File: src/rtl/pc_fetch_sequencer.sv
// rtl/pc_fetch_sequencer.sv - fetch-stage PC and instruction-memory sequencer
//
// Purpose: decides each cycle whether the PC register is written (reset
// vector, sequential PC + 4 or redirect target), issues one instruction-memory
// request at a time and holds the returned instruction until decode takes it.
//
// Optional feature macro: PC_MISALIGN_TRAP_EN (redirects with bit 1 set go to
// TRAP_VECTOR and pulse misalign_fault).
//
// Ports:
//   clk, reset                    clock, synchronous active-low reset
//   pc_cur / pc_en / pc_next      PC register read value, write enable, write data
//   redirect_valid/_target        branch/jump redirect pulse and address
//   imem_req/_addr/_ready         request handshake to instruction memory
//   imem_rvalid/_rdata            instruction memory read response
//   if_valid/_pc/_instr/if_ready  held instruction towards decode
//   misalign_fault                one-cycle pulse on a trapped redirect
module pc_fetch_sequencer #(
    parameter int                   ADDR_SIZE    = 32,
    parameter logic [ADDR_SIZE-1:0] RESET_VECTOR = '0,
    parameter logic [ADDR_SIZE-1:0] TRAP_VECTOR  = ADDR_SIZE'(4)
) (
    input  logic                 clk,
    input  logic                 reset,
    input  logic [ADDR_SIZE-1:0] pc_cur,
    output logic                 pc_en,
    output logic [ADDR_SIZE-1:0] pc_next,
    input  logic                 redirect_valid,
    input  logic [ADDR_SIZE-1:0] redirect_target,
    output logic                 imem_req,
    output logic [ADDR_SIZE-1:0] imem_addr,
    input  logic                 imem_ready,
    input  logic                 imem_rvalid,
    input  logic [31:0]          imem_rdata,
    output logic                 if_valid,
    output logic [ADDR_SIZE-1:0] if_pc,
    output logic [31:0]          if_instr,
    input  logic                 if_ready,
    output logic                 misalign_fault
);

    localparam logic [1:0] ST_IDLE = 2'd0;
    localparam logic [1:0] ST_REQ  = 2'd1;
    localparam logic [1:0] ST_RESP = 2'd2;
    localparam logic [1:0] ST_HOLD = 2'd3;

    logic [1:0]           state_q, state_d;
    logic                 pend_v_q, pend_v_d;
    logic [ADDR_SIZE-1:0] pend_addr_q, pend_addr_d;
    logic [ADDR_SIZE-1:0] if_pc_q, if_pc_d;
    logic [31:0]          if_instr_q, if_instr_d;

    logic [ADDR_SIZE-1:0] redir_now;
    logic [ADDR_SIZE-1:0] redir_val;
    logic [ADDR_SIZE-1:0] redir_pc;
    logic                 redir_trap;

    logic                 pc_en_c;
    logic [ADDR_SIZE-1:0] pc_next_c;
    logic                 req_c;
    logic                 valid_c;
    logic                 fault_c;

    always_comb begin
        // Halfword-aligned redirect value; a live redirect beats the stored one.
        redir_now = redirect_target & ~ADDR_SIZE'(1);
        redir_val = redirect_valid ? redir_now : pend_addr_q;
`ifdef PC_MISALIGN_TRAP_EN
        redir_trap = redir_val[1];
`else
        redir_trap = 1'b0;
`endif
        redir_pc = redir_trap ? TRAP_VECTOR : redir_val;

        state_d     = state_q;
        pend_v_d    = pend_v_q;
        pend_addr_d = pend_addr_q;
        if_pc_d     = if_pc_q;
        if_instr_d  = if_instr_q;
        pc_en_c     = 1'b0;
        pc_next_c   = '0;
        req_c       = 1'b0;
        valid_c     = 1'b0;
        fault_c     = 1'b0;

        case (state_q)
            ST_IDLE: begin
                pc_en_c   = 1'b1;
                pc_next_c = RESET_VECTOR;
                state_d   = ST_REQ;
            end
            ST_REQ: begin
                // The request stays up even if a redirect arrives; the redirect
                // is remembered and applied when the response comes back.
                req_c = 1'b1;
                if (redirect_valid) begin
                    pend_v_d    = 1'b1;
                    pend_addr_d = redir_now;
                end
                if (imem_ready) begin
                    state_d = ST_RESP;
                end
            end
            ST_RESP: begin
                if (imem_rvalid) begin
                    if (redirect_valid || pend_v_q) begin
                        pc_en_c   = 1'b1;
                        pc_next_c = redir_pc;
                        fault_c   = redir_trap;
                        pend_v_d  = 1'b0;
                        state_d   = ST_REQ;
                    end else begin
                        if_instr_d = imem_rdata;
                        if_pc_d    = pc_cur;
                        state_d    = ST_HOLD;
                    end
                end else if (redirect_valid) begin
                    pend_v_d    = 1'b1;
                    pend_addr_d = redir_now;
                end
            end
            ST_HOLD: begin
                // A redirect squashes the held instruction in the same cycle.
                valid_c = !redirect_valid;
                if (redirect_valid) begin
                    pc_en_c   = 1'b1;
                    pc_next_c = redir_pc;
                    fault_c   = redir_trap;
                    state_d   = ST_REQ;
                end else if (if_ready) begin
                    pc_en_c   = 1'b1;
                    pc_next_c = pc_cur + ADDR_SIZE'(4);
                    state_d   = ST_REQ;
                end
            end
            default: begin
                state_d = ST_IDLE;
            end
        endcase
    end

    always_ff @(posedge clk) begin
        if (!reset) begin
            state_q     <= ST_IDLE;
            pend_v_q    <= 1'b0;
            pend_addr_q <= '0;
            if_pc_q     <= '0;
            if_instr_q  <= '0;
        end else begin
            state_q     <= state_d;
            pend_v_q    <= pend_v_d;
            pend_addr_q <= pend_addr_d;
            if_pc_q     <= if_pc_d;
            if_instr_q  <= if_instr_d;
        end
    end

    // Every output is forced low while reset is asserted.
    assign pc_en          = reset & pc_en_c;
    assign pc_next        = reset ? pc_next_c : '0;
    assign imem_req       = reset & req_c;
    assign imem_addr      = reset ? pc_cur : '0;
    assign if_valid       = reset & valid_c;
    assign if_pc          = reset ? if_pc_q : '0;
    assign if_instr       = reset ? if_instr_q : '0;
    assign misalign_fault = reset & fault_c;

endmodule

File: config.mk
export PLATFORM = asap7
export DESIGN_NAME = pc_fetch_sequencer
export DESIGN_NICKNAME = d
export VERILOG_FILES = /design/src/rtl/pc_fetch_sequencer.sv
export SDC_FILE = /design/constraint.sdc
export NUM_CORES = 1
export LEC_CHECK = 0
export BUFFER_PORTS_ARGS = -buffer_cell BUFx3_ASAP7_75t_R
export CAP_MARGIN = 10
export CORE_MARGIN = 0.5
export CORE_UTILIZATION = 35
export CORNER = WC
export DETAILED_ROUTE_END_ITERATION = 7
export PLACE_DENSITY_LB_ADDON = 0.1
export SLEW_MARGIN = 20
export SYNTH_ARGS = -nofsm -noshare
export SYNTH_HDL_FRONTEND = slang
export SYNTH_SLANG_ARGS = --single-unit
File: constraint.sdc
# times in ps, capacitances in fF
create_clock -name clk -period 690 [get_ports clk]
set_input_delay 138 -clock clk [delete_from_list [all_inputs] [get_ports clk]]
set_output_delay 138 -clock clk [all_outputs]
set_load 5 [all_outputs]
# Word-level counts from Yosys, hierarchy flattened
# Index checks and enable logic that the tools add are counted.
# totals
latch_bits	0
elab_cells	55
in_bits	102
out_inout_bits	132
ff_bits	99
mem_count	0
mem_bits_ro	0
ram_bits	0
# classes
addsub	1
div_mod_pow	0
magnitude_cmp	0
n_eq_ne	8
shifts	0
muxes	29
n_bitwise	4
multipliers	0
n_reduce_logical	8
# ops
op	n
32-bit two-way mux	10
32-bit one-hot mux with 2 select lines	2
32-bit by 3-bit adder with 32-bit output, second input constant	1
2-bit two-way mux	5
1-bit two-way mux	9
2-bit one-hot mux with 4 select lines	1
2-bit inequality test, second input constant	3
3-bit inequality test, second input constant	2
3-bit AND reduction	2
2-bit equality test, second input constant	2
2-bit AND reduction	2
1-bit AND	3
1-bit one-hot mux with 3 select lines	1
2-bit by 1-bit equality test with 1-bit output, second input constant	1
2-bit zero test	1
1-bit one-hot mux with 2 select lines	1
2-bit nonzero test	1
1-bit zero test	1
1-bit logical OR	1
1-bit inverter	1

# Depth between registers and ports, before layout
# Gate-level depths: netlist of the first run.
# logic_depth
depth_word	5
mapped_depth	8
ltp_nobuf	5

# Worst setup path before layout of the first run
# OpenSTA, ideal clock, no wires.
# synth_path
path_kind	input to output
from	input port pc_cur[9]
to	output port pc_next[30]
path_stages	6
path_buffers	1
setup_slack_ps	92.0
t_arrival_ps	460.0
t_required_ps	552.0
cell_sequence	AND4x1 -> AND4x1 -> BUFx3 -> AND5x1 -> XOR2x2 -> AO222x2
# synth_via
elab_chain_cells	5
# synth_lines
element	line_no	rtl
from (decl)	25	input logic [ADDR_SIZE-1:0] pc_cur,
32-bit by 3-bit adder with 32-bit output	132	pc_next_c = pc_cur + ADDR_SIZE'(4);
32-bit two-way mux	130	end else if (if_ready) begin
32-bit two-way mux	125	if (redirect_valid) begin
32-bit one-hot mux with 2 select lines	86	case (state_q)
32-bit two-way mux	160	assign pc_next = reset ? pc_next_c : '0;
to (decl)	27	output logic [ADDR_SIZE-1:0] pc_next,
# Every way passes these cells.

# Worst setup path in the final report of the first run
# layout_path
from	input port pc_cur[5]
to	output port pc_next[23]
# Same word-level chain as after synthesis.

==> results of run 1 <==
==> worst max-delay path, stage by stage <==
cell                 delay, ps
BUFx3_ASAP7_75t_R           23
AND4x1_ASAP7_75t_R          63
BUFx2_ASAP7_75t_R           43
AND4x2_ASAP7_75t_R          69
AND4x1_ASAP7_75t_R          54
XOR2x2_ASAP7_75t_R          43
AO222x2_ASAP7_75t_R         65
BUFx3_ASAP7_75t_R           39
==> Yosys cell counts (5+ instances only) <==
| cell | count | area (um2) |
|---|---|---|
| AO222x2_ASAP7_75t_R | 25 | 4.37 |
| DFFHQNx1_ASAP7_75t_R | 99 | 28.9 |
| AND3x1_ASAP7_75t_R | 22 | 1.92 |
| XOR2x2_ASAP7_75t_R | 19 | 3.05 |
| NAND2x1_ASAP7_75t_R | 40 | 3.50 |
| XNOR2x2_ASAP7_75t_R | 7 | 1.12 |
| BUFx2_ASAP7_75t_R | 77 | 5.61 |
| BUFx12f_ASAP7_75t_R | 6 | 1.57 |
| BUFx6f_ASAP7_75t_R | 62 | 9.04 |
| AND2x2_ASAP7_75t_R | 104 | 9.10 |
| AO21x1_ASAP7_75t_R | 5 | 0.437 |
| OR2x2_ASAP7_75t_R | 64 | 5.60 |
| OA211x2_ASAP7_75t_R | 97 | 11.3 |
| AND4x1_ASAP7_75t_R | 18 | 1.84 |
| BUFx3_ASAP7_75t_R | 8 | 0.700 |
| INVx1_ASAP7_75t_R | 105 | 4.59 |
==> layer usage <==
| layer | vias to the layer above | global-route usage [%] |
|---|---|---|
| M6 | 0 | 0 |
| M5 | 4 | 2.73 |
| M2 | 3529 | 19.9 |
| M4 | 117 | 3.24 |
| M7 | - | 0 |
| M1 | 2746 | - |
| M3 | 379 | 16.0 |
==> path summary, 6_finish.rpt <==
path	from	to	slack, ps	depth (start not counted)
worst min register to register	pend_addr_q[0]$_SDFFE_PN0P_	pend_addr_q[0]$_SDFFE_PN0P_	88	2
worst min-delay path	redirect_target[7]	pend_addr_q[7]$_SDFFE_PN0P_	80	2
worst max-delay path	pc_cur[5]	pc_next[23]	13	8
worst max register to register	state_q[0]$_SDFFE_PN0P_	pend_addr_q[3]$_SDFFE_PN0P_	207	6
==> cell usage in the layout (no fill, tap or decap), drive strengths merged <==
master,n
AND3,22
OR2,64
TIELO,1
XOR2,20
OA211,97
AOI21,1
INV,112
BUF,262
AO222,25
OA21,4
NAND2,41
AO221,3
NOR2,3
OR3,4
AND2,104
XNOR2,7
AND5,4
OAI22,1
AO32,4
DFFHQN,99
AO21,5
OR4,1
OAI21,1
AO33,1
AND4,20
==> what timing repair did <==
item,CTS,global route
gates resized for setup,0,2
setup buffers,0,0
setup endpoints to repair,0,27
==> cells by family after synthesis <==
kind of cell           Yosys count
AND/OR/NAND/NOR                263
XOR/XNOR                        27
AO/OA/AOI/OAI                  142
buffers and inverters          259
flip-flops                      99
other                            1
==> registers in the layout, summed over array words and instances (netlist names) <==
| signal | count |
|---|---|
| if_pc_q | 32 |
| state_q | 2 |
| pend_addr_q | 32 |
| pend_v_q | 1 |
| if_instr_q | 32 |
==> layout make-up <==
| class | instances | area, um2 | area share, % |
|---|---|---|---|
| clock buffer | 9 | 0.919 | 0.854 |
| clock inverter | 6 | 0.510 | 0.474 |
| inverter | 106 | 4.71 | 4.38 |
| multi-input combinational | 432 | 45.9 | 42.7 |
| sequential | 99 | 28.9 | 26.8 |
| tap | 122 | 3.56 | 3.31 |
| tie | 1 | 0.0437 | 0.0407 |
| timing repair buffer | 253 | 23.0 | 21.4 |
==> per-stage QoR <==
stage	cells	total power [mW]	worst slack (ps)
final	1028	0.277	13.1
after floorplan	791	0.197	92.0
after global routing	1028	0.286	1.70
after detailed placement	1009	0.212	5.06
after global placement	1007	0.212	5.65
after CTS	1024	0.278	4.34
==> power by group through the flow <==
| stage | logic (mW) | clock network, mW | registers, mW |
|---|---|---|---|
| 2_1_floorplan | 0.0472 | 0 | 0.150 |
| 3_3_place_gp | 0.0619 | 0 | 0.150 |
| 3_5_place_dp | 0.0619 | 0 | 0.150 |
| 4_1_cts | 0.0621 | 0.0723 | 0.144 |
| 5_1_grt | 0.0656 | 0.0759 | 0.144 |
| 6_report | 0.0627 | 0.0699 | 0.144 |
==> metrics.json, run 1 <==
{
  "result_of_the_run": {"value": "complete, no violations"},
  "drt_first_iter_violations": {"value": 166},
  "syn_inst": {"value": 791},
  "max-slew-margin-rel": {"value": 31.2, "unit": "%"},
  "globalplace.congestion": {"value": 0.541},
  "grt_start_max_net_pins": {"value": 112},
  "final_core_utilization": {"value": 39.5, "unit": "%"},
  "min_path_type": {"value": "in2reg"},
  "synth_ff_type": {"value": "DFFHQNx1_ASAP7_75t_R"},
  "intPower": {"value": 0.194, "unit": "mW"},
  "yosys.area_share.xor_xnor": {"value": 4.51, "unit": "%"},
  "nets": {"value": 1004},
  "die_area": {"value": 309, "unit": "um2"},
  "setup_total_neg_slack": {"value": 0, "unit": "ps"},
  "clock_tree.htree_level_count": {"value": 3},
  "average_footprint_of_a_synthesized_cell": {"value": 0.122, "unit": "um2"},
  "timing.critical_path.arrival": {"value": 539, "unit": "ps"},
  "clock_latency": {"value": 97, "unit": "ps"},
  "leakagePower": {"value": 1740, "unit": "nW"},
  "final_period_minus_worst_setup_slack": {"value": 677, "unit": "ps"},
  "area_fraction_in_compound_gates_after_synthesis": {"value": 18.6, "unit": "%"},
  "ctsHoldBuffers": {"value": 0},
  "syn2layout_area_growth": {"value": 11.6, "unit": "%"},
  "setup_violations": {"value": 0},
  "clock_skew": {"value": 6.64, "unit": "ps"},
  "ant_nets": {"value": 0},
  "placed_area": {"value": 105, "unit": "um2"},
  "m4WireLength": {"value": 210, "unit": "um"},
  "combinational_fraction_of_design_power": {"value": 22.7, "unit": "%"},
  "min_period_over_period": {"value": 98.1, "unit": "%"},
  "synth_comb_area_leader": {"value": "simple AND/OR/NAND/NOR gates"},
  "share_of_final_layout_standard_cells_stronger_than_drive_strength_1": {"value": 65.9, "unit": "%"},
  "cts_tree": {"value": "done"},
  "groute.usage.overall": {"value": 8.50, "unit": "%"},
  "yosysSeqAreaShare": {"value": 30.0, "unit": "%"},
  "tritoncts.num_buffers": {"value": 9},
  "per_cell_via_count_in_the_routed_design": {"value": 6.59},
  "worst_max_slew_pin_slew": {"value": 220, "unit": "ps"},
  "path_clk_slew": {"value": 48, "unit": "ps"},
  "fp.dieH": {"value": 17.6, "unit": "um"},
  "sequential_group_share_of_total_power": {"value": 52.1, "unit": "%"},
  "end_kind": {"value": "output pin"},
  "postSynth.asyncResetShare": {"value": 0, "unit": "%"},
  "cts.root.buffer_cell": {"value": "BUFx4_ASAP7_75t_R"},
  "fillers": {"value": 1441},
  "timing.critical_path.fanout_max": {"value": 5},
  "totalWireLength": {"value": 2210, "unit": "um"},
  "timing.critical_path.from_type": {"value": "input pin"},
  "tritoncts_num_sinks": {"value": 99},
  "gr-total-overflow": {"value": 0},
  "peakVddDrop": {"value": 1020, "unit": "uV"},
  "first_global_vias": {"value": 6461},
  "synth_fp_nets": {"value": 893},
  "power.share.switching": {"value": 29.3, "unit": "%"},
  "initial_utilization": {"value": 35.4, "unit": "%"},
  "drt_wl_cell": {"value": 2.15, "unit": "um"},
  "clock.fmax": {"value": 1.48, "unit": "GHz"},
  "flops_latches_synth": {"value": 99},
  "num_vias": {"value": 6775},
  "wirelength_m2": {"value": 929, "unit": "um"},
  "core.rowCount": {"value": 61},
  "switching_power": {"value": 0.0809, "unit": "mW"},
  "power.density_cell_area": {"value": 2570, "unit": "mW/mm2"},
  "grt_pass1_wl": {"value": 3270, "unit": "um"},
  "final-max-slew-violation-count": {"value": 0},
  "hold_ws": {"value": 80.4, "unit": "ps"},
  "unrepaired_setup_endpoints_after_global_routing": {"value": "false"},
  "synth_simple_gate_area_share": {"value": 24.4, "unit": "%"},
  "design.portCount": {"value": 234},
  "post-route-cell-area": {"value": 108, "unit": "um2"},
  "port-buffer-count": {"value": 231},
  "die-width": {"value": 17.6, "unit": "um"},
  "synthDistinctLibCells": {"value": 33},
  "length_of_routed_m3_wiring": {"value": 982, "unit": "um"},
  "diodes": {"value": 0},
  "synth.yosys.warnings": {"value": 1},
  "setup.worst_path.class": {"value": "in2out"},
  "clock_path_buffers": {"value": 2},
  "drc_errors": {"value": 0},
  "post_synth_fa_ha_maj_area_fraction": {"value": 0, "unit": "%"},
  "drv.max_cap_violation_count": {"value": 0},
  "design.core.area": {"value": 272, "unit": "um2"},
  "crit_path_required_time": {"value": 552, "unit": "ps"},
  "detailedRoute.firstPassIterationCount": {"value": 4},
  "hold_viol": {"value": 0},
  "clock_power_share": {"value": 25.3, "unit": "%"},
  "hpwl": {"value": 1610, "unit": "um"},
  "syn-cell-area": {"value": 96.4, "unit": "um2"}
}
Note: power is estimated with default switching activity, not from simulation.
==> run 2: changes to the inputs <==
--- a/config.mk
+++ b/config.mk
@@ -5,11 +5,12 @@
 export SDC_FILE = /design/constraint.sdc
 export NUM_CORES = 1
 export LEC_CHECK = 0
-export BUFFER_PORTS_ARGS = -buffer_cell BUFx3_ASAP7_75t_R
+export BUFFER_PORTS_ARGS = -buffer_cell BUFx2_ASAP7_75t_R
 export CAP_MARGIN = 10
 export CORE_MARGIN = 0.5
 export CORE_UTILIZATION = 35
 export CORNER = WC
+export CTS_BUF_LIST = BUFx4_ASAP7_75t_R
 export DETAILED_ROUTE_END_ITERATION = 7
 export PLACE_DENSITY_LB_ADDON = 0.1
 export SLEW_MARGIN = 20
==> metrics.json, run 2 (same netlist as run 1, synthesis figures left out) <==
{
  "core.rowCount": {"value": 61, "change": "unchanged"},
  "clock_skew": {"value": 6.91, "unit": "ps", "change": "+0.264 ps"},
  "setup.reg_to_reg.worst_slack": {"value": 233, "unit": "ps", "change": "+26 ps"},
  "final_period_minus_worst_setup_slack": {"value": 674, "unit": "ps", "change": "-3.35 ps"},
  "biggestRegsByFlops": {"value": "if_instr_q x32, if_pc_q x32, pend_addr_q x32"},
  "ant_nets": {"value": 0, "change": "unchanged"},
  "timing.critical_path.cells": {"value": "BUFx2 -> AND4x1 -> AND3x1 -> AND5x1 -> XOR2x2 -> AO222x2 -> BUFx2"},
  "clock_latency": {"value": 97, "unit": "ps", "change": "about the same"},
  "setup.worst_path.class": {"value": "in2out"},
  "cts_tree": {"value": "done"},
  "timing.critical_path.arrival": {"value": 536, "unit": "ps", "change": "-3 ps"},
  "critical-path-slowest-cell": {"value": "AND5x1_ASAP7_75t_R"},
  "path_clk_slew": {"value": 49, "unit": "ps", "change": "about the same"},
  "max-slew-margin-rel": {"value": 36.4, "unit": "%", "change": "+5.1 points"},
  "wirelength_m2": {"value": 943, "unit": "um", "change": "+1.5%"},
  "cts.root.buffer_cell": {"value": "BUFx4_ASAP7_75t_R"},
  "slowest_delay": {"value": 72, "unit": "ps", "change": "+3 ps"},
  "setup_violations": {"value": 0, "change": "unchanged"},
  "crit_path_frequent_cell": {"value": "BUFx2_ASAP7_75t_R"},
  "design.portCount": {"value": 234, "change": "unchanged"},
  "grt_pass1_wl": {"value": 3340, "unit": "um", "change": "+2.2%"},
  "ctsHoldBuffers": {"value": 0, "change": "unchanged"},
  "tritoncts.num_buffers": {"value": 9, "change": "unchanged"},
  "per_cell_via_count_in_the_routed_design": {"value": 6.55, "change": "-0.55%"},
  "pwr_total": {"value": 0.274, "unit": "mW", "change": "-0.76%"},
  "detailedRoute.firstPassIterationCount": {"value": 4, "change": "unchanged"},
  "result_of_the_run": {"value": "complete, no violations"},
  "holdPathEnd": {"value": "pend_addr_q[9]$_SDFFE_PN0P_"},
  "crit_path_required_time": {"value": 552, "unit": "ps", "change": "about the same"},
  "r2r_cells": {"value": 6, "change": "unchanged"},
  "drv.max_cap_violation_count": {"value": 0, "change": "unchanged"},
  "clock_tree.htree_level_count": {"value": 3, "change": "unchanged"},
  "fp.dieH": {"value": 17.6, "unit": "um", "change": "unchanged"},
  "die_area": {"value": 309, "unit": "um2", "change": "unchanged"},
  "worstHoldPathCells": {"value": 2, "change": "unchanged"},
  "tritoncts_num_sinks": {"value": 99, "change": "unchanged"},
  "design.core.area": {"value": 272, "unit": "um2", "change": "unchanged"},
  "gr-total-overflow": {"value": 0, "change": "unchanged"},
  "min_path_type": {"value": "in2reg"},
  "timing.critical_path.from_type": {"value": "input pin"},
  "syn2layout_area_growth": {"value": 8.58, "unit": "%"},
  "drc_errors": {"value": 0, "change": "unchanged"},
  "end_kind": {"value": "output pin"},
  "min_period_over_period": {"value": 97.6, "unit": "%", "change": "-0.49 points"},
  "drt_wl_cell": {"value": 2.16, "unit": "um", "change": "+0.28%"},
  "die-width": {"value": 17.6, "unit": "um", "change": "unchanged"},
  "critical_path.reg2reg.startpoint": {"value": "state_q[0]$_SDFFE_PN0P_"},
  "port-buffer-count": {"value": 231, "change": "unchanged"},
  "hold_ws": {"value": 83.6, "unit": "ps", "change": "+3.19 ps"},
  "length_of_routed_m3_wiring": {"value": 981, "unit": "um", "change": "-0.10%"},
  "groute.usage.overall": {"value": 8.67, "unit": "%", "change": "+0.17 points"},
  "worst_max_slew_pin_slew": {"value": 204, "unit": "ps", "change": "-16.3 ps"},
  "m4WireLength": {"value": 231, "unit": "um", "change": "+10%"},
  "peakVddDrop": {"value": 866, "unit": "uV", "change": "-15%"},
  "hpwl": {"value": 1630, "unit": "um", "change": "+1.1%"},
  "drt_first_iter_violations": {"value": 178, "change": "+7.2%"},
  "initial_utilization": {"value": 35.4, "unit": "%", "change": "unchanged"},
  "unrepaired_setup_endpoints_after_global_routing": {"value": "false"},
  "finalWorstSetupSlack": {"value": 16.4, "unit": "ps", "change": "+3.35 ps"},
  "timing.critical_path.fanout_max": {"value": 7, "change": "+2"},
  "final-max-slew-violation-count": {"value": 0, "change": "unchanged"},
  "launch_point_of_the_worst_hold_path": {"value": "redirect_target[9]"},
  "layout_common_cells": {"value": "BUFx2_ASAP7_75t_R, INVx1_ASAP7_75t_R, AND2x2_ASAP7_75t_R"},
  "totalWireLength": {"value": 2240, "unit": "um", "change": "+1.4%"},
  "num_vias": {"value": 6810, "change": "+0.52%"},
  "first_global_vias": {"value": 6446, "change": "-0.23%"},
  "power.density_cell_area": {"value": 2620, "unit": "mW/mm2", "change": "+2.0%"},
  "clock.fmax": {"value": 1.48, "unit": "GHz", "change": "+0.50%"},
  "setup_total_neg_slack": {"value": 0, "unit": "ps", "change": "unchanged"},
  "final_common_cell": {"value": "BUFx2_ASAP7_75t_R"},
  "hold_viol": {"value": 0, "change": "unchanged"},
  "nets": {"value": 1014, "change": "+1.0%"},
  "leakagePower": {"value": 1560, "unit": "nW", "change": "-10%"},
  "share_of_final_layout_standard_cells_stronger_than_drive_strength_1": {"value": 66.4, "unit": "%", "change": "+0.52 points"},
  "clock_path_buffers": {"value": 2, "change": "unchanged"},
  "preCtsSetupSlack": {"value": 4.18, "unit": "ps", "change": "-0.887 ps"},
  "diodes": {"value": 0, "change": "unchanged"},
  "grt_start_max_net_pins": {"value": 80, "change": "-29%"},
  "globalplace.congestion": {"value": 0.537, "change": "-0.68%"},
  "regToRegEndpoint": {"value": "pend_addr_q[7]$_SDFFE_PN0P_"}
}
[run 2: cell count changes in the layout (fill, tap and decap cells not counted)]
cell | before | now
BUFx2_ASAP7_75t_R | 13 | 255
BUFx3_ASAP7_75t_R | 231 | 2
INVx4_ASAP7_75t_R | 1 | 4
BUFx16f_ASAP7_75t_R | 2 | 0
INVx3_ASAP7_75t_R | 5 | 3
AND4x1_ASAP7_75t_R | 17 | 16
AND4x2_ASAP7_75t_R | 3 | 4
BUFx12_ASAP7_75t_R | 1 | 0
CKINVDCx5p33_ASAP7_75t_R | 0 | 1
INVx6_ASAP7_75t_R | 1 | 0
[run 2: final cells by class]
| cell class | instances | area, um2 |
|---|---|---|
| tie cells | 1 | 0.0437 |
| well taps | 122 | 3.56 |
| multi-input cells | 432 | 45.9 |
| flip-flops and latches | 99 | 28.9 |
| fillers | 1471 | 168 |
| repair buffers | 263 | 19.8 |
| clock inverters | 7 | 0.831 |
| clock buffers | 9 | 0.919 |
| inverters | 106 | 4.71 |
[run 2: timing repair]
action	CTS	global route
pin swaps	0	0
gates resized for setup	1	2
endpoints found under the setup margin	8	6
setup buffers	0	0
[run 2: critical path: cells and delay by family]
kind,cells,cell delay [ps]
AO/OA/AOI/OAI,1,63
XOR/XNOR,1,44
buffers and inverters,2,79
AND/OR/NAND/NOR,3,209
[run 2: how the worst max path moves through the flow]
stage	from	end	slack [ps]	depth (start not counted)
2_1_floorplan	pc_cur[9]	pc_next[30]	92	6
3_3_place_gp	pc_cur[9]	pc_next[30]	5	7
3_5_place_dp	pc_cur[9]	pc_next[30]	4	7
4_1_cts	pc_cur[9]	pc_next[30]	3	7
5_1_grt	pc_cur[16]	pc_next[30]	7	7
6_report	pc_cur[16]	pc_next[30]	16	7
[run 2: power breakdown]
| group | total [mW] | switching (mW) | leakage [nW] | internal (mW) |
|---|---|---|---|---|
| logic | 0.0583 | 0.0301 | 1270 | 0.0269 |
| registers | 0.144 | 0.00308 | 257 | 0.141 |
| clock network | 0.0722 | 0.0492 | 24.9 | 0.0230 |
| total | 0.274 | 0.0824 | 1560 | 0.190 |
[run 2: metal layers]
layer / GRT usage (%) / vias to the layer above
M1: - / 2767
M5: 2.30 / 2
M6: 0 / 0
M4: 3.74 / 119
M2: 20.7 / 3531
M3: 16.0 / 391
M7: 0 / -
[run 2: stage by stage]
stage,cell area (um2),utilization (%),instances
after floorplan,96.4,-,791
after global placement,102,37.6,1021
after detailed placement,102,37.6,1021
after CTS,104,38.3,1037
after global routing,105,38.4,1039
final,105,38.4,1039
==> run 3: changes to the inputs <==
--- a/config.mk
+++ b/config.mk
@@ -10,7 +10,6 @@
 export CORE_MARGIN = 0.5
 export CORE_UTILIZATION = 35
 export CORNER = WC
-export CTS_BUF_LIST = BUFx4_ASAP7_75t_R
 export DETAILED_ROUTE_END_ITERATION = 7
 export PLACE_DENSITY_LB_ADDON = 0.1
 export SLEW_MARGIN = 20
==> metrics.json, run 3 (same netlist as run 1, synthesis figures left out) <==
{
  "ctsHoldBuffers": {"value": 0, "change": "unchanged"},
  "critical_path.top_delay_family": {"value": "simple AND/OR/NAND/NOR gates"},
  "timing.critical_path.from_type": {"value": "input pin"},
  "clock.fmax": {"value": 1.48, "unit": "GHz", "change": "about the same"},
  "final_core_utilization": {"value": 38.8, "unit": "%", "change": "+0.39 points"},
  "clock_tree.htree_level_count": {"value": 3, "change": "unchanged"},
  "crit_path_frequent_cell": {"value": "BUFx2_ASAP7_75t_R"},
  "worstHoldPathCells": {"value": 2, "change": "unchanged"},
  "drv.max_cap_violation_count": {"value": 0, "change": "unchanged"},
  "detailedRoute.firstPassIterationCount": {"value": 3, "change": "-1"},
  "timing.critical_path.fanout_max": {"value": 7, "change": "unchanged"},
  "diodes": {"value": 0, "change": "unchanged"},
  "slowest_delay": {"value": 72, "unit": "ps", "change": "about the same"},
  "num_vias": {"value": 6848, "change": "+0.56%"},
  "drt_first_iter_violations": {"value": 180, "change": "+1.1%"},
  "nets": {"value": 1014, "change": "unchanged"},
  "launch_point_of_the_worst_hold_path": {"value": "redirect_target[9]"},
  "finalWorstSetupSlack": {"value": 15.9, "unit": "ps", "change": "-0.517 ps"},
  "wirelength_m2": {"value": 951, "unit": "um", "change": "+0.85%"},
  "m4WireLength": {"value": 225, "unit": "um", "change": "-2.6%"},
  "die_area": {"value": 309, "unit": "um2", "change": "unchanged"},
  "setup.reg_to_reg.worst_slack": {"value": 233, "unit": "ps", "change": "about the same"},
  "path_clk_slew": {"value": 48, "unit": "ps", "change": "about the same"},
  "leakagePower": {"value": 1580, "unit": "nW", "change": "+1.6%"},
  "grt.m3_usage": {"value": 16.0, "unit": "%", "change": "about the same"},
  "min_period_over_period": {"value": 97.7, "unit": "%", "change": "about the same"},
  "die-width": {"value": 17.6, "unit": "um", "change": "unchanged"},
  "critical_path.reg2reg.startpoint": {"value": "state_q[0]$_SDFFE_PN0P_"},
  "power.density_cell_area": {"value": 2900, "unit": "mW/mm2", "change": "+11%"},
  "intPower": {"value": 0.223, "unit": "mW", "change": "+17%"},
  "holdPathEnd": {"value": "pend_addr_q[9]$_SDFFE_PN0P_"},
  "cts.root.buffer_cell": {"value": "BUFx4_ASAP7_75t_R"},
  "grt.m4_usage": {"value": 3.74, "unit": "%", "change": "unchanged"},
  "totalWireLength": {"value": 2250, "unit": "um", "change": "+0.27%"},
  "setup.worst_path.class": {"value": "in2out"},
  "cp_num_cells": {"value": 7, "change": "unchanged"},
  "hpwl": {"value": 1630, "unit": "um", "change": "unchanged"},
  "unrepaired_setup_endpoints_after_global_routing": {"value": "false"},
  "crit_path_required_time": {"value": 552, "unit": "ps", "change": "about the same"},
  "clock_path_buffers": {"value": 2, "change": "unchanged"},
  "design.portCount": {"value": 234, "change": "unchanged"},
  "final_period_minus_worst_setup_slack": {"value": 674, "unit": "ps", "change": "+0.517 ps"},
  "setup_total_neg_slack": {"value": 0, "unit": "ps", "change": "unchanged"},
  "combinational_fraction_of_design_power": {"value": 19.0, "unit": "%", "change": "-2.2 points"},
  "biggestRegsByFlops": {"value": "if_instr_q x32, if_pc_q x32, pend_addr_q x32"},
  "port-buffer-count": {"value": 231, "change": "unchanged"},
  "grt_busiest_layer": {"value": "M2"},
  "critical-path-slowest-cell": {"value": "AND5x1_ASAP7_75t_R"},
  "power.share.switching": {"value": 26.9, "unit": "%", "change": "-3.1 points"},
  "final_common_cell": {"value": "BUFx2_ASAP7_75t_R"},
  "share_of_final_layout_standard_cells_stronger_than_drive_strength_1": {"value": 66.4, "unit": "%", "change": "unchanged"},
  "initial_utilization": {"value": 35.4, "unit": "%", "change": "unchanged"},
  "switching_power": {"value": 0.0825, "unit": "mW", "change": "about the same"},
  "tritoncts.num_buffers": {"value": 9, "change": "unchanged"},
  "per_cell_via_count_in_the_routed_design": {"value": 6.59, "change": "+0.56%"},
  "syn2layout_area_growth": {"value": 9.67, "unit": "%"},
  "peakVddDrop": {"value": 1140, "unit": "uV", "change": "+31%"},
  "groute.usage.overall": {"value": 8.67, "unit": "%", "change": "about the same"},
  "preCtsSetupSlack": {"value": 4.18, "unit": "ps", "change": "unchanged"},
  "drt_wl_cell": {"value": 2.16, "unit": "um", "change": "+0.27%"},
  "gr-total-overflow": {"value": 0, "change": "unchanged"},
  "regToRegEndpoint": {"value": "pend_addr_q[7]$_SDFFE_PN0P_"},
  "length_of_routed_m3_wiring": {"value": 985, "unit": "um", "change": "+0.41%"},
  "ant_nets": {"value": 0, "change": "unchanged"},
  "tritoncts_num_sinks": {"value": 99, "change": "unchanged"},
  "timing.critical_path.arrival": {"value": 536, "unit": "ps", "change": "about the same"},
  "placed_cells": {"value": 1021, "change": "unchanged"},
  "hold_viol": {"value": 0, "change": "unchanged"},
  "core.rowCount": {"value": 61, "change": "unchanged"},
  "path_buf_inv": {"value": 2, "change": "unchanged"},
  "min_path_type": {"value": "in2reg"},
  "r2r_cells": {"value": 6, "change": "unchanged"},
  "clock_latency": {"value": 98, "unit": "ps", "change": "about the same"},
  "grt_start_max_net_pins": {"value": 80, "change": "unchanged"},
  "layout_common_cells": {"value": "BUFx2_ASAP7_75t_R, INVx1_ASAP7_75t_R, AND2x2_ASAP7_75t_R"},
  "cts_tree": {"value": "done"},
  "final-max-slew-violation-count": {"value": 0, "change": "unchanged"},
  "grt_use_m2": {"value": 20.7, "unit": "%", "change": "unchanged"},
  "timing.critical_path.cells": {"value": "BUFx2 -> AND4x1 -> AND3x1 -> AND5x1 -> XOR2x2 -> AO222x2 -> BUFx2"},
  "post-cts-setup-buffer-count": {"value": 0, "change": "unchanged"},
  "layoutNonFillerInstCount": {"value": 1039, "change": "unchanged"},
  "clock_skew": {"value": 7.13, "unit": "ps", "change": "+0.221 ps"},
  "design.core.area": {"value": 272, "unit": "um2", "change": "unchanged"},
  "worst_max_slew_pin_slew": {"value": 203, "unit": "ps", "change": "-0.793 ps"},
  "setup_violations": {"value": 0, "change": "unchanged"},
  "drc_errors": {"value": 0, "change": "unchanged"},
  "first_global_vias": {"value": 6453, "change": "+0.11%"},
  "clock_power_share": {"value": 34.1, "unit": "%", "change": "+7.8 points"},
  "grt_pass1_wl": {"value": 3350, "unit": "um", "change": "about the same"},
  "max-slew-margin-rel": {"value": 36.6, "unit": "%", "change": "+0.25 points"},
  "result_of_the_run": {"value": "complete, no violations"},
  "globalplace.congestion": {"value": 0.537, "change": "unchanged"},
  "fp.dieH": {"value": 17.6, "unit": "um", "change": "unchanged"},
  "sequential_group_share_of_total_power": {"value": 46.9, "unit": "%", "change": "-5.5 points"},
  "end_kind": {"value": "output pin"}
}
-- run 3: per-layer routing --
layer | vias to the layer above | part of all wire [%]
M3 | 391 | 44
M1 | 2767 | -
M6 | 0 | 0
M5 | 0 | 3.8
M7 | - | 0
M2 | 3573 | 42
M4 | 117 | 10
-- run 3: repair_timing --
action,4_1_cts,5_1_grt
gates cloned,0,0
endpoints found under the setup margin,6,7
gates resized for setup,1,2
-- run 3: power by group through the flow --
| stage | clock [mW] | combinational (mW) | sequential, mW |
|---|---|---|---|
| 2_1_floorplan | 0 | 0.0472 | 0.150 |
| 3_3_place_gp | 0 | 0.0584 | 0.150 |
| 3_5_place_dp | 0 | 0.0583 | 0.150 |
| 4_1_cts | 0.108 | 0.0586 | 0.144 |
| 5_1_grt | 0.111 | 0.0613 | 0.144 |
| 6_report | 0.105 | 0.0583 | 0.144 |
-- run 3: cell type report --
type                            count  area (um2)
Clock buffer                       12        2.23
Clock inverter                      4       0.569
Fill cell                        1470         166
Inverter                          106        4.71
Multi-Input combinational cell    432        45.9
Sequential cell                    99        28.9
Tap cell                          122        3.56
Tie cell                            1      0.0437
Timing Repair Buffer              263        19.8
-- run 3: worst max-delay path by stage --
stage	start	end	slack, ps
6_report	pc_cur[16]	pc_next[30]	16
5_1_grt	pc_cur[16]	pc_next[30]	7
4_1_cts	pc_cur[9]	pc_next[30]	3
3_5_place_dp	pc_cur[9]	pc_next[30]	4
3_3_place_gp	pc_cur[9]	pc_next[30]	5
2_1_floorplan	pc_cur[9]	pc_next[30]	92
-- run 3: stage by stage --
| step | hold slack, ps | area, um2 | power (mW) |
|---|---|---|---|
| after global placement | 88.4 | 102 | 0.208 |
| after detailed placement | 88.1 | 102 | 0.208 |
| after floorplan | 85.7 | 96.4 | 0.197 |
| final | 83.8 | 106 | 0.307 |
| after global routing | 72.7 | 106 | 0.317 |
| after CTS | 78.2 | 105 | 0.311 |
